## src/rtl/ad9866_spi_ctrl.sv

```systemverilog
// AD9866 serial-port controller: codec reset pulse, init-table replay, then runtime register frames.
// Optional read frames with sdo capture are built when AD9866_SPI_READBACK_EN is defined.
module ad9866_spi_ctrl #(
    parameter int CLK_DIV    = 4,
    parameter int RST_CYCLES = 64,
    parameter int GAP_CYCLES = 8,
    parameter int NUM_INIT   = 4,
    parameter logic [((NUM_INIT > 0) ? NUM_INIT : 1)*14-1:0] INIT_TABLE = '0
) (
    input  logic       clk,
    input  logic       rst_n,
    input  logic       wr_req,
    input  logic       wr_rw,
    input  logic [5:0] wr_addr,
    input  logic [7:0] wr_data,
    output logic       wr_ack,
    output logic       busy,
    output logic       init_done,
    output logic [7:0] rd_data,
    output logic       rd_valid,
    output logic       ad9866_sclk,
    output logic       ad9866_sdio,
    input  logic       ad9866_sdo,
    output logic       ad9866_sen_n,
    output logic       ad9866_rst_n
);
    typedef enum logic [2:0] {
        RST_HOLD  = 3'd0,
        RST_WAIT  = 3'd1,
        INIT_LOAD = 3'd2,
        SHIFT     = 3'd3,
        GAP       = 3'd4,
        IDLE      = 3'd5
    } state_t;

    localparam logic [15:0] RST_LAST = 16'(RST_CYCLES - 1);
    localparam logic [15:0] DIV_LAST = 16'(CLK_DIV - 1);
    localparam logic [15:0] GAP_LAST = 16'(GAP_CYCLES - 1);
    localparam logic [7:0]  IDX_LAST = 8'((NUM_INIT > 0) ? NUM_INIT - 1 : 0);

    state_t      r_state, w_state_nxt;
    logic [15:0] r_cnt, w_cnt_nxt;
    logic [3:0]  r_bit, w_bit_nxt;
    logic        r_phase, w_phase_nxt;
    logic [7:0]  r_idx, w_idx_nxt;
    logic [15:0] r_shift, w_shift_nxt;
    logic        r_sclk, w_sclk_nxt;
    logic        r_sen_n, w_sen_n_nxt;
    logic        r_crst_n, w_crst_n_nxt;
    logic        r_ack, w_ack_nxt;
    logic        r_busy, w_busy_nxt;
    logic        r_done, w_done_nxt;
    logic [13:0] w_entry;
    logic [15:0] w_rt_frame;

    assign w_entry = INIT_TABLE[int'(r_idx)*14 +: 14];

`ifdef AD9866_SPI_READBACK_EN
    logic       r_is_rd, w_is_rd_nxt;
    logic [7:0] r_rx, w_rx_nxt;
    logic [7:0] r_rd_data, w_rd_data_nxt;
    logic       r_rd_valid, w_rd_valid_nxt;

    // Read frames carry a zero data field; the codec answers on sdo during bits 7:0.
    assign w_rt_frame = wr_rw ? {1'b1, 1'b0, wr_addr, 8'h00} : {1'b0, 1'b0, wr_addr, wr_data};
    assign rd_data    = r_rd_data;
    assign rd_valid   = r_rd_valid;
`else
    logic w_unused;

    assign w_unused   = wr_rw ^ ad9866_sdo;
    assign w_rt_frame = {1'b0, 1'b0, wr_addr, wr_data};
    assign rd_data    = 8'h00;
    assign rd_valid   = 1'b0;
`endif

    // Next-state and next-output logic for the sequencer.
    always_comb begin
        w_state_nxt  = r_state;
        w_cnt_nxt    = r_cnt;
        w_bit_nxt    = r_bit;
        w_phase_nxt  = r_phase;
        w_idx_nxt    = r_idx;
        w_shift_nxt  = r_shift;
        w_sclk_nxt   = r_sclk;
        w_sen_n_nxt  = r_sen_n;
        w_crst_n_nxt = r_crst_n;
        w_ack_nxt    = 1'b0;
        w_busy_nxt   = r_busy;
        w_done_nxt   = r_done;
`ifdef AD9866_SPI_READBACK_EN
        w_is_rd_nxt    = r_is_rd;
        w_rx_nxt       = r_rx;
        w_rd_data_nxt  = r_rd_data;
        w_rd_valid_nxt = 1'b0;
`endif
        case (r_state)
            RST_HOLD: begin
                if (r_cnt == RST_LAST) begin
                    w_cnt_nxt    = 16'd0;
                    w_crst_n_nxt = 1'b1;
                    w_state_nxt  = RST_WAIT;
                end else begin
                    w_cnt_nxt = r_cnt + 16'd1;
                end
            end
            RST_WAIT: begin
                if (r_cnt == RST_LAST) begin
                    w_cnt_nxt = 16'd0;
                    if (NUM_INIT == 0) begin
                        w_done_nxt  = 1'b1;
                        w_busy_nxt  = 1'b0;
                        w_state_nxt = IDLE;
                    end else begin
                        w_idx_nxt   = 8'd0;
                        w_state_nxt = INIT_LOAD;
                    end
                end else begin
                    w_cnt_nxt = r_cnt + 16'd1;
                end
            end
            INIT_LOAD: begin
                w_shift_nxt = {2'b00, w_entry};
                w_cnt_nxt   = 16'd0;
                w_bit_nxt   = 4'd0;
                w_phase_nxt = 1'b0;
                w_sclk_nxt  = 1'b0;
                w_sen_n_nxt = 1'b0;
                w_state_nxt = SHIFT;
`ifdef AD9866_SPI_READBACK_EN
                w_is_rd_nxt = 1'b0;
`endif
            end
            SHIFT: begin
                if (r_cnt == DIV_LAST) begin
                    w_cnt_nxt = 16'd0;
                    if (!r_phase) begin
                        w_phase_nxt = 1'b1;
                        w_sclk_nxt  = 1'b1;
`ifdef AD9866_SPI_READBACK_EN
                        if (r_bit[3]) begin
                            w_rx_nxt = {r_rx[6:0], ad9866_sdo};
                        end else begin
                            w_rx_nxt = r_rx;
                        end
`endif
                    end else begin
                        // sdio only moves on the edge that drops sclk.
                        w_phase_nxt = 1'b0;
                        w_sclk_nxt  = 1'b0;
                        if (r_bit == 4'd15) begin
                            w_sen_n_nxt = 1'b1;
                            w_shift_nxt = 16'h0000;
                            w_state_nxt = GAP;
`ifdef AD9866_SPI_READBACK_EN
                            if (r_is_rd) begin
                                w_rd_data_nxt  = r_rx;
                                w_rd_valid_nxt = 1'b1;
                            end else begin
                                w_rd_data_nxt = r_rd_data;
                            end
`endif
                        end else begin
                            w_bit_nxt   = r_bit + 4'd1;
                            w_shift_nxt = {r_shift[14:0], 1'b0};
                        end
                    end
                end else begin
                    w_cnt_nxt = r_cnt + 16'd1;
                end
            end
            GAP: begin
                if (r_cnt == GAP_LAST) begin
                    w_cnt_nxt = 16'd0;
                    if (!r_done && (r_idx != IDX_LAST)) begin
                        w_idx_nxt   = r_idx + 8'd1;
                        w_state_nxt = INIT_LOAD;
                    end else begin
                        w_done_nxt  = 1'b1;
                        w_busy_nxt  = 1'b0;
                        w_state_nxt = IDLE;
                    end
                end else begin
                    w_cnt_nxt = r_cnt + 16'd1;
                end
            end
            IDLE: begin
                if (wr_req) begin
                    w_ack_nxt   = 1'b1;
                    w_busy_nxt  = 1'b1;
                    w_shift_nxt = w_rt_frame;
                    w_cnt_nxt   = 16'd0;
                    w_bit_nxt   = 4'd0;
                    w_phase_nxt = 1'b0;
                    w_sclk_nxt  = 1'b0;
                    w_sen_n_nxt = 1'b0;
                    w_state_nxt = SHIFT;
`ifdef AD9866_SPI_READBACK_EN
                    w_is_rd_nxt = wr_rw;
`endif
                end else begin
                    w_busy_nxt = 1'b0;
                end
            end
            default: begin
                w_state_nxt = RST_HOLD;
            end
        endcase
    end

    // State and output registers; reset aborts any frame immediately.
    always_ff @(posedge clk or negedge rst_n) begin
        if (!rst_n) begin
            r_state  <= RST_HOLD;
            r_cnt    <= 16'd0;
            r_bit    <= 4'd0;
            r_phase  <= 1'b0;
            r_idx    <= 8'd0;
            r_shift  <= 16'h0000;
            r_sclk   <= 1'b0;
            r_sen_n  <= 1'b1;
            r_crst_n <= 1'b0;
            r_ack    <= 1'b0;
            r_busy   <= 1'b1;
            r_done   <= 1'b0;
`ifdef AD9866_SPI_READBACK_EN
            r_is_rd    <= 1'b0;
            r_rx       <= 8'h00;
            r_rd_data  <= 8'h00;
            r_rd_valid <= 1'b0;
`endif
        end else begin
            r_state  <= w_state_nxt;
            r_cnt    <= w_cnt_nxt;
            r_bit    <= w_bit_nxt;
            r_phase  <= w_phase_nxt;
            r_idx    <= w_idx_nxt;
            r_shift  <= w_shift_nxt;
            r_sclk   <= w_sclk_nxt;
            r_sen_n  <= w_sen_n_nxt;
            r_crst_n <= w_crst_n_nxt;
            r_ack    <= w_ack_nxt;
            r_busy   <= w_busy_nxt;
            r_done   <= w_done_nxt;
`ifdef AD9866_SPI_READBACK_EN
            r_is_rd    <= w_is_rd_nxt;
            r_rx       <= w_rx_nxt;
            r_rd_data  <= w_rd_data_nxt;
            r_rd_valid <= w_rd_valid_nxt;
`endif
        end
    end

    assign wr_ack       = r_ack;
    assign busy         = r_busy;
    assign init_done    = r_done;
    assign ad9866_sclk  = r_sclk;
    assign ad9866_sdio  = r_shift[15];
    assign ad9866_sen_n = r_sen_n;
    assign ad9866_rst_n = r_crst_n;

endmodule

```

## config.mk

```make
export PLATFORM = ihp-sg13g2
export DESIGN_NAME = ad9866_spi_ctrl
export DESIGN_NICKNAME = d
export VERILOG_FILES = /design/src/rtl/ad9866_spi_ctrl.sv
export SDC_FILE = /design/constraint.sdc
export NUM_CORES = 1
export LEC_CHECK = 0
export ABC_AREA = 1
export BUFFER_PORTS_ARGS = -buffer_cell sg13g2_buf_4
export CAP_MARGIN = 20
export CORE_ASPECT_RATIO = 0.5
export CORE_MARGIN = 24
export CORE_UTILIZATION = 58
export CTS_CLUSTER_DIAMETER = 60
export DETAILED_ROUTE_END_ITERATION = 6
export PLACE_DENSITY = 0.91
export SLEW_MARGIN = 25
export SYNTH_ARGS = -nofsm -noshare
export SYNTH_HDL_FRONTEND = slang
export SYNTH_SLANG_ARGS = --single-unit
```

## constraint.sdc

```tcl
create_clock -name clk -period 1.7 [get_ports clk]
set_input_delay 0.425 -clock clk [delete_from_list [all_inputs] [get_ports clk]]
set_output_delay 0.425 -clock clk [all_outputs]
set_load 0.02 [all_outputs]
```

# --- Yosys cells after proc, flatten, opt, wreduce, memory -nomap -nowiden ---
# Index checks and enable logic that the tools add are counted.
totals:
  reg_bits: 53
  in_bits: 19
  wordCells: 96
  out_inout_bits: 16
op_classes:
  n_mux: 41
  reduce_logical: 18
  mul: 1
  n_shift: 1
  n_eq_ne: 20
  bitwise: 1
  addsub: 3
op_table:
  columns: ["op", "n"]
  rows:
  - ["$mux W16", 8]
  - ["$pmux W16 S5", 1]
  - ["$shiftx A56 B13 Y14 const A", 1]
  - ["$pmux W16 S3", 1]
  - ["$mux W3", 8]
  - ["$mux W8", 3]
  - ["$ne A2 B2 Y1 const B", 10]
  - ["$pmux W3 S6", 1]
  - ["$add A16 B1 Y16 const B", 1]
  - ["$eq A16 B2 Y1 const B", 1]
  - ["$eq A16 B3 Y1 const B", 1]
  - ["$eq A16 B6 Y1 const B", 1]
  - ["$mux W4", 4]
  - ["$pmux W8 S2", 1]
  - ["$pmux W4 S3", 1]
  - ["$mul A8 B3 Y11 const B", 1]
  - ["$mux W1", 10]
  - ["$reduce_and A5 Y1", 2]
  - ["$reduce_and A3 Y1", 3]
  - ["$add A8 B1 Y8 const B", 1]
  - ["$ne A8 B2 Y1 const B", 1]
  - ["$reduce_and A4 Y1", 2]
  - ["$reduce_and A7 Y1", 1]
  - ["$eq A3 B2 Y1 const B", 2]
  - ["other kinds (15)", 19]

# --- Longest topological paths before layout ---
# Gate-level depths: netlist (run 1).
depth:
  word_depth: 5
  ltp_mapped: 15
  mapped_depth_nobuf: 15

# --- Worst setup path before layout (run 1) ---
# No wires, ideal clock.
synth_timing:
  path_type: "register -> register"
  from: "reg r_cnt[0]"
  to: "reg r_cnt[15]"
  period_less_slack_ps: 1298
  path_buffers: 0
  arrival_time_ps: 1179
  setup_slack_ps: 402
  setup_ps: 119
  path_stages_with_launch: 10
  t_required_ps: 1581
  cell_sequence: "dfrbpq_1 nand2_2 nor2b_2 nand4_1 nor3_2 nand4_1 nor3_2 nand3_1 nand2b_1 nor2b_2"
synth_between:
  elab_chain_len: 3
  word_cells_on_any_way: 8
  classes_between: "1 x add/sub; 3 x eq/ne; 4 x mux"
synth_lines:
  columns: ["item", "line", "source"]
  rows:
  - ["start, declared", "42", "logic [15:0] r_cnt, w_cnt_nxt;"]
  - ["start signal, assigned", "234", "r_cnt <= w_cnt_nxt;"]
  - ["$add A16 B1 Y16 (tied with other cells)", null, null]
  - ["$mux W16, on equally long branches", null, null]
  - ["$pmux W16 S5 (*)", "97", "case (r_state)"]
# Every way passes the cells marked *; elsewhere a longest branch is shown, timed or not.
# A chain may end at the register's enable or synchronous reset.

# --- Worst setup path in the final report (run 1) ---
layout_timing:
  from: "reg r_cnt[13]"
  to: "reg r_idx[6]"
layout_between:
  elab_chain_len: 3
  word_cells_on_any_way: 5
  classes_between: "4 x eq/ne; 1 x reduce/logical"
layout_lines:
  columns: ["item", "line", "source"]
  rows:
  - ["$eq A16 B3 Y1 or $eq A16 B6 Y1 (tied branches)", "173, 108", null]
  - ["$ne A2 B2 Y1 (no line)", null, null]
  - ["$reduce_and A4 Y1 (no line) (*)", null, null]
  - ["end signal, assigned", "237", "r_idx <= w_idx_nxt;"]
  - ["end, declared", "45", "logic [7:0] r_idx, w_idx_nxt;"]
# Marked as above.

==> out/metrics.cfg, run 1 <==
[run_status]
outcome = completed

[floorplan]
start_util_pct = 62.9
dieArea_um2 = 20300
taps = 0
core-area_um2 = 7900
die_y_um = 113
rows = 16
io_pins = 35
die_x_um = 179

[timing]
fin_crit_sh_pct = 98.6
drv_fanout = 0
finalMaxSlewViolations = 0
max_freq_mhz = 596
relSlewSlack_pct = 88.1
grt_setup_unrepaired = yes
setup_viol = 0
finClkSkew_ns = 0.00635
period_minus_slack_ns = 1.68
holdWs_ns = 0.298
fin_ws_ns = 0.0231
hold_viol_final = 0
timing.setup.tns_ns = 0
tightest_slew_ns = 0.299

[clock_network]
cts_tree = built
htreeDepth = 3
cts_buffers = 9
holdBufCountCts = 0
clock-sinks = 53
cts-root-buf = buf_4
cts_buffer_depth = 2
worstSkewPairLatency_ns = 0.24
clk_pin_slew_ns = 0.05

[place]
dpl_cell_area_um2 = 5420
gp_congestion = 0.515
port_buffers = 23
preCtsSetupSlack_ns = 0.0859
dp_hpwl_um = 7150
dp_cells = 383

[hold_path]
hold_class = flip-flop to flip-flop
min_path_cells = 2
holdPathEnd = r_shift[11]
min_from = r_shift[11]

[grt]
antenna_found_initial = 0
grt_max_degree = 9
globalRouteOverflowTotal = 0
grt_usage_pct = 6.36
grt_pass1_wl_um = 14800
first_global_vias = 2401

[yosys]
synth_warnings = 1
synth_cell_types = 26
syn_area_per_cell_um2 = 14.4
yosysSeqAreaShare_pct = 52.3
synth-main-ff-cell = dfrbpq_1
syn-instance-count = 344
synth_top_area_cell = dfrbpq_1
ys_ff_latch = 53
synthTopCellsByArea = dfrbpq_1 52%, nand2_1 9.1%, o21ai_1 7.1%
yosysTopAreaCellShare_pct = 52.3
netlist_area_um2 = 4970

[finish]
layout_common_cells = 62 x nand2_1, 53 x dfrbpq_1, 50 x inv_1, 39 x o21ai_1, 38 x nor2_1
num-fill-cells = 341
nets = 420
instances_no_fill = 402
n_antenna_cell = 0
layout_commonest_cell = nand2_1
utilization_pct = 71.6
area_growth_pct = 13.8
final_cell_area_um2 = 5660
drive_gt1_share_pct = 12.4

[routing]
wire_per_inst_um = 23.1
drt_iter0_drc = 232
wl_metal4_um = 627
wl_um = 9300
via_per_inst = 6.14
vias = 2470
wl_metal3_um = 3640
ant_nets = 0
drt_pre_antenna_iters = 4
detail_route.wirelength.metal2_um = 5010
route.detailed.drc = 0

[power]
p_switching_uw = 305
ir_drop_v = 0.00332
seqPwrFrac_pct = 75.9
power_frac_comb_pct = 2.8
cellLeakagePower_nw = 175
fin_total_pwr_mw = 2.19
p_sw_share_pct = 13.9
p_per_area_nw_per_um2 = 388
clockPowerShare_pct = 21.4
p_int_mw = 1.89

[setup_path]
regToRegStartpoint = r_cnt[13]
end_kind = flip-flop
critPathArrivalTime_ns = 1.79
critical_path.max_fanout = 8
startpoint_type = flip-flop
crit_type = flip-flop to flip-flop
required_ns = 1.81
r2r_end = r_idx[6]
rr_worst_depth = 10
r2r_slack_ns = 0.02

[job]
drv_cap = 0

-- Yosys cell counts, types with 2 or more instances --
| master | instances |
|---|---|
| a21oi_1 | 19 |
| a22oi_1 | 14 |
| buf_1 | 12 |
| buf_2 | 4 |
| dfrbpq_1 | 53 |
| inv_1 | 47 |
| nand2_1 | 62 |
| nand2_2 | 2 |
| nand2b_1 | 8 |
| nand3_1 | 17 |
| nand4_1 | 5 |
| nor2_1 | 38 |
| nor2b_1 | 4 |
| nor2b_2 | 2 |
| nor3_1 | 4 |
| nor3_2 | 2 |
| nor4_1 | 2 |
| o21ai_1 | 39 |
| xnor2_1 | 3 |
-- cell families after synthesis --
kind of cell,after synthesis,share of synthesized area (%)
and+or+nand+nor,149,24.7
AOI/OAI and AO/OA,73,13.9
buffers and inverters,64,7.85
DFF,53,52.3
xor gates and xnor gates,4,1.17
other,1,0.146
-- state kept, by name, summed over array words and instances (netlist names) --
register	flops
r_state	3
wr_ack	1
init_done	1
r_cnt	16
busy	1
r_bit	4
ad9866_sclk	1
ad9866_rst_n	1
ad9866_sen_n	1
r_idx	8
r_shift	16
-- critical path, stage by stage (launching register included) --
cell and delay [ns]:
dfrbpq_1 0.21, nor4_2 0.18, nand3_1 0.20, nor4_2 0.26, nand2_1 0.12, nand2_1 0.07
nand2_1 0.09, nor2b_2 0.12, buf_4 0.15, a21oi_1 0.07, nor2_1 0.07
-- routing by layer --
layer | global-route usage, % | part of all wire, % | up-vias
Metal1 | - | - | 1260
Metal2 | 17.3 | 54 | 1103
Metal3 | 8.93 | 39 | 102
Metal4 | 0.274 | 6.7 | 5
Metal5 | 0 | 0.23 | -
-- area by class of cell --
| cell class | count | area, um2 | area share [%] |
|---|---|---|---|
| flip-flops and latches | 53 | 2600 | 45.9 |
| clock buffers | 9 | 131 | 2.31 |
| clock inverters | 3 | 16.3 | 0.289 |
| tie cells | 9 | 65.3 | 1.15 |
| multi-input cells | 226 | 2000 | 35.3 |
| repair buffers | 54 | 586 | 10.4 |
| inverters | 48 | 267 | 4.71 |
-- power groups by stage --
stage	Sequential (mW)	Clock, mW	Combinational [mW]
2_1_floorplan	1.69	0	0.0165
3_3_place_gp	1.69	0	0.0574
3_5_place_dp	1.69	0	0.0595
4_1_cts	1.66	0.473	0.0597
5_1_grt	1.66	0.518	0.0658
6_report	1.66	0.469	0.0605
-- worst max path at each step --
| stage | from | endpoint | slack [ns] |
|---|---|---|---|
| after floorplan | r_cnt[0] | r_cnt[15] | 0.40 |
| after global placement | r_cnt[14] | r_shift[10] | 0.15 |
| after detailed placement | r_cnt[14] | r_shift[14] | 0.09 |
| after CTS | r_cnt[14] | r_shift[14] | 0.03 |
| after global routing | r_cnt[7] | r_idx[4] | -0.12 |
| final | r_cnt[13] | r_idx[6] | 0.02 |
-- repair_timing --
item,CTS,global route
resized for setup,0,9
setup buffers,0,7
endpoints found under the setup margin,0,30
Note: power is estimated with default switching activity, not from simulation.
==> inputs of run 2 (changes only) <==
CTS_BUF_LIST = sg13g2_buf_16   (was not set)
==> run 2 against run 1 <==
Against the previous run: power grew 31%; die area is the same; cell count increased by 0.50%; largest cell class unchanged; highest routed layer is now Metal4.
==> out/metrics.cfg, run 2 (synthesis results as in run 1) <==
[routing]
wire_per_inst_um = 24.9  ; +7.8%
drt_iter0_drc = 351  ; +51%
ant_nets = 0  ; unchanged
route.detailed.drc = 0  ; unchanged
wl_metal3_um = 3930  ; +7.9%
via_per_inst = 6.39  ; +4.1%
vias = 2583  ; +4.6%
wl_um = 10100  ; +8.3%
drt_pre_antenna_iters = 4  ; unchanged
wl_metal4_um = 918  ; +46%
detail_route.wirelength.metal2_um = 5230  ; +4.4%

[power]
p_per_area_nw_per_um2 = 482  ; +24%
fin_total_pwr_mw = 2.87  ; +31%
cellLeakagePower_nw = 171  ; -2.2%
ir_drop_v = 0.00465  ; +40%

[finish]
layout_commonest_cell = nand2_1
multi_input_area_um2 = 2010  ; +0.55%
layout.area.seq_um2 = 2600  ; unchanged
area_growth_pct = 20.0
drive_gt1_share_pct = 13.4  ; +0.93 points
nets = 422  ; +0.48%
n_antenna_cell = 0  ; unchanged
instances_no_fill = 404  ; +0.50%
reg_top3 = r_cnt x16, r_shift x16, r_idx x8
num-fill-cells = 294  ; -14%
final_cell_area_um2 = 5960  ; +5.4%
layout_common_cells = 60 x nand2_1, 53 x dfrbpq_1, 50 x inv_1, 39 x o21ai_1, 37 x nor2_1

[setup_path]
critical_path.max_fanout = 8  ; unchanged
required_ns = 1.73  ; -0.08 ns
crit_type = flip-flop to flip-flop
startpoint_type = flip-flop
rr_worst_depth = 11  ; +1
end_kind = flip-flop
critPathArrivalTime_ns = 1.71  ; -0.08 ns

[timing]
timing.setup.tns_ns = 0  ; unchanged
period_minus_slack_ns = 1.68  ; +0.00385 ns
finClkSkew_ns = 0.00451  ; -0.00184 ns
fin_crit_sh_pct = 98.9  ; +0.23 points
hold_viol_final = 0  ; unchanged
finalMaxSlewViolations = 0  ; unchanged
max_freq_mhz = 595  ; -0.23%
tightest_slew_ns = 0.290  ; -0.00870 ns
setup_viol = 0  ; unchanged
drv_fanout = 0  ; unchanged
relSlewSlack_pct = 88.4  ; +0.35 points
holdWs_ns = 0.292  ; -0.00574 ns

[place]
dp_hpwl_um = 7150  ; unchanged
dpl_cell_area_um2 = 5420  ; unchanged
dp_cells = 383  ; unchanged
port_buffers = 23  ; unchanged
gp_congestion = 0.515  ; unchanged

[clock_network]
holdBufCountCts = 0  ; unchanged
clk_pin_slew_ns = 0.02  ; -0.03 ns
cts_buffer_depth = 2  ; unchanged
cts-root-buf = buf_16
cts_tree = built
cts_buffers = 9  ; unchanged
worstSkewPairLatency_ns = 0.16  ; -0.08 ns
htreeDepth = 3  ; unchanged
clock-sinks = 53  ; unchanged

[grt]
globalRouteOverflowTotal = 0  ; unchanged
first_global_vias = 2482  ; +3.4%
grt_usage_pct = 6.89  ; +0.54 points
grt_max_degree = 9  ; unchanged
antenna_found_initial = 0  ; unchanged
grt_pass1_wl_um = 15900  ; +7.3%

[floorplan]
rows = 16  ; unchanged
taps = 0  ; unchanged
io_pins = 35  ; unchanged
die_x_um = 179  ; unchanged
die_y_um = 113  ; unchanged
dieArea_um2 = 20300  ; unchanged
start_util_pct = 62.9  ; unchanged
core-area_um2 = 7900  ; unchanged

[hold_path]
hold_class = flip-flop to flip-flop
min_path_cells = 1  ; -1

[job]
drv_cap = 0  ; unchanged

[run_status]
outcome = completed

-- run 2: changes by cell type in the layout (fill, tap and decap cells not counted), sizes merged --
cell / change
buf: +2
-- run 2: final timing paths --
kind | from | end | slack (ns)
max in group asynchronous | rst_n | r_bit[1] | 0.73
hold reg to reg | ad9866_rst_n | ad9866_rst_n | 0.29
setup / recovery | r_cnt[13] | r_idx[6] | 0.02
hold / removal | ad9866_rst_n | ad9866_rst_n | 0.29
min in group asynchronous | rst_n | r_idx[0] | 0.45
setup reg to reg | r_cnt[13] | r_idx[6] | 0.02
-- run 2: per-stage QoR --
stage	worst slack (ns)	utilization (%)
6_report	0.0193	75.5
5_1_grt	-0.135	75.5
4_1_cts	0.0163	74.0
3_5_place_dp	0.0859	68.6
3_3_place_gp	0.150	68.6
2_1_floorplan	0.402	-
-- run 2: repair_timing --
action	CTS	global route
endpoints found under the setup margin	1	31
pin swaps	0	5
setup buffers	0	9
gates resized for setup	1	11
-- run 2: layer usage --
| layer | GRT usage [%] | part of all wire [%] |
|---|---|---|
| Metal5 | 0 | 0 |
| Metal2 | 18.7 | 52 |
| Metal4 | 0.434 | 9.1 |
| Metal3 | 9.62 | 39 |
-- run 2: area by class of cell --
type	count	area share [%]
Sequential cell	53	43.5
Timing Repair Buffer	56	10.1
Clock inverter	3	0.274
Tie cell	9	1.10
Inverter	48	4.47
Clock buffer	9	6.85
Multi-Input combinational cell	226	33.7
-- run 2: where the power goes --
part           total (mW)  switching [mW]  internal (mW)
sequential           1.68         0.00243           1.67
clock                1.13           0.360          0.774
combinational      0.0612          0.0352         0.0260
-- run 2: critical path: stages (launching register included) --
cell and delay (ns):
dfrbpq_1 0.20, nor4_2 0.18, nand3_1 0.20, nor4_2 0.22, buf_1 0.12, nand2_2 0.05, nand2_1 0.07, nand2_2 0.08
nor2b_2 0.10, buf_4 0.14, a21oi_1 0.09, nor2_2 0.08
==> inputs of run 3 (changes only) <==
CELL_PAD_IN_SITES_DETAIL_PLACEMENT = 2   (was not set)
CELL_PAD_IN_SITES_GLOBAL_PLACEMENT = 2   (was not set)
CORE_UTILIZATION = 34   (was 58)
PLACE_DENSITY = 0.87   (was 0.91)
clock period = 1.45 ns   (was 1.7 ns; I/O delays follow)
==> run 3 against run 2 <==
Against the previous run: register-to-register slack worse by 0.30 ns; first-iteration DRC count is 24% lower; core utilization is 27 points lower; count of clock-buffer cells in the layout stayed put; critical path type unchanged; via count is 20% higher; highest routed layer is now Metal5; the run now ends with negative setup slack unresolved; final area is 11% higher.
==> out/metrics.cfg, run 3 (synthesis results as in run 1) <==
[finish]
instances_no_fill = 452  ; +12%
drive_gt1_share_pct = 23.5  ; +10 points
reg_top3 = r_cnt x16, r_shift x16, r_idx x8
n_antenna_cell = 0  ; unchanged
layout_commonest_cell = buf_1
num-fill-cells = 880  ; +200%
nets = 470  ; +11%
layout_common_cells = 56 x buf_1, 51 x nand2_1, 49 x dfrbpq_1, 43 x inv_1, 39 x o21ai_1
area_growth_pct = 32.6

[clock_network]
clock-sinks = 53  ; unchanged
worstSkewPairLatency_ns = 0.17  ; about the same
cts_buffers = 9  ; unchanged
holdBufCountCts = 0  ; unchanged
htreeDepth = 3  ; unchanged
cts_buffer_depth = 2  ; unchanged
clk_pin_slew_ns = 0.03  ; about the same
cts_tree = built
cts-root-buf = buf_16

[floorplan]
io_pins = 35  ; unchanged
die_y_um = 133  ; +18%
die_x_um = 219  ; +22%
rows = 21  ; +5
core-area_um2 = 13600  ; +72%
start_util_pct = 36.6  ; -26 points
dieArea_um2 = 29200  ; +44%
taps = 0  ; unchanged

[timing]
max_freq_mhz = 579  ; -2.6%
setup_viol = 41  ; +41
fin_crit_sh_pct = 119  ; +20 points
drv_fanout = 0  ; unchanged
holdWs_ns = 0.303  ; +0.0112 ns
grt_setup_unrepaired = yes
finClkSkew_ns = 0.00224  ; -0.00228 ns
tightest_slew_ns = 0.282  ; -0.00776 ns
hold_viol_final = 0  ; unchanged
fin_ws_ns = -0.276  ; -0.295 ns
period_minus_slack_ns = 1.73  ; +0.0451 ns
relSlewSlack_pct = 88.7  ; +0.31 points
finalMaxSlewViolations = 0  ; unchanged

[hold_path]
min_from = ad9866_rst_n
hold_class = flip-flop to flip-flop
min_path_cells = 1  ; unchanged
holdPathEnd = ad9866_rst_n

[setup_path]
critical_path.max_fanout = 3  ; -5
required_ns = 1.47  ; -0.26 ns
rr_worst_depth = 11  ; unchanged
regToRegStartpoint = r_cnt[12]
critPathArrivalTime_ns = 1.75  ; +0.04 ns
startpoint_type = flip-flop
crit_type = flip-flop to flip-flop
r2r_end = r_idx[3]
r2r_slack_ns = -0.28  ; -0.30 ns
end_kind = flip-flop
crit_path_start = r_cnt[12]

[routing]
wire_per_inst_um = 39.2  ; +57%
via_per_inst = 6.85  ; +7.1%
drt_iter0_drc = 268  ; -24%
ant_nets = 0  ; unchanged
vias = 3094  ; +20%
drt_pre_antenna_iters = 4  ; unchanged
route.detailed.drc = 0  ; unchanged
wl_um = 17700  ; +76%

[place]
dp_cells = 407  ; +6.3%
gp_congestion = 0.486  ; -5.6%
dp_hpwl_um = 8870  ; +24%
port_buffers = 23  ; unchanged
preCtsSetupSlack_ns = -0.107  ; -0.193 ns

[grt]
antenna_found_initial = 0  ; unchanged
grt_max_degree = 9  ; unchanged
first_global_vias = 3101  ; +25%
grt_pass1_wl_um = 23400  ; +48%
globalRouteOverflowTotal = 0  ; unchanged
grt_usage_pct = 7.10  ; +0.21 points

[power]
p_per_area_nw_per_um2 = 526  ; +9.2%
ir_drop_v = 0.00484  ; +4.1%
cellLeakagePower_nw = 469  ; +170%

[job]
drv_cap = 0  ; unchanged

[run_status]
outcome = finished with violations
failed_checks = negative setup slack

[run 3: changes by cell type in the layout (fill, tap and decap cells not counted), sizes merged]
cell | before | now
buf | 65 | 113
[run 3: power by group]
group          switching (mW)  total, mW  internal [mW]
Sequential            0.00351       1.97           1.96
Combinational          0.0485     0.0797         0.0311
Clock                   0.509       1.42          0.910
[run 3: worst max path at each step]
stage	slack (ns)	cells past startpoint	end
floorplan	0.15	9	r_cnt[15]
global placement	-0.03	8	r_shift[0]
detailed placement	-0.11	10	r_idx[1]
CTS	-0.05	11	r_idx[2]
global route	-0.33	11	r_idx[3]
finish	-0.28	11	r_idx[3]
[run 3: repair_timing]
action,in CTS,in global routing
gates cloned,0,0
gates resized for setup,24,36
setup endpoints to repair,32,46
pin swaps,11,23
setup buffers,17,19
[run 3: layout make-up]
cell class | count | area, um2 | area share, %
Clock buffer | 9 | 408 | 6.19
Sequential cell | 53 | 2600 | 39.5
Timing Repair Buffer | 104 | 1110 | 16.8
Clock inverter | 3 | 16.3 | 0.248
Multi-Input combinational cell | 226 | 2110 | 32.0
Inverter | 48 | 279 | 4.24
Tie cell | 9 | 65.3 | 0.991
[run 3: critical path, cell delays in order, from the launching register on]
cell and delay [ns]:
dfrbpq_1 0.19, nor4_2 0.16, nand3_1 0.20, nor4_2 0.18, buf_2 0.14, nand2_2 0.07
nand2_2 0.05, nand2_2 0.07, nor2b_2 0.12, buf_2 0.13, nand3_1 0.16, o21ai_1 0.10
[run 3: per-layer routing]
| layer | vias up | routed length, um | global-route usage (%) |
|---|---|---|---|
| Metal2 | 1611 | 10400 | 20.0 |
| Metal3 | 116 | 6400 | 9.58 |
| Metal4 | 2 | 924 | 0.199 |
| Metal1 | 1365 | - | - |
| Metal5 | - | 2 | 0 |
[run 3: through the flow]
step                      setup TNS [ns]  util [%]  instance area, um2  total power [mW]
after floorplan                        0         -                5030              2.00
after global placement            -0.315      41.6                5650              2.05
after detailed placement           -1.14      41.6                5650              2.05
after CTS                         -0.219      46.5                6310              3.41
after global routing               -8.72      48.6                6590              3.52
final                              -4.81      48.6                6590              3.46
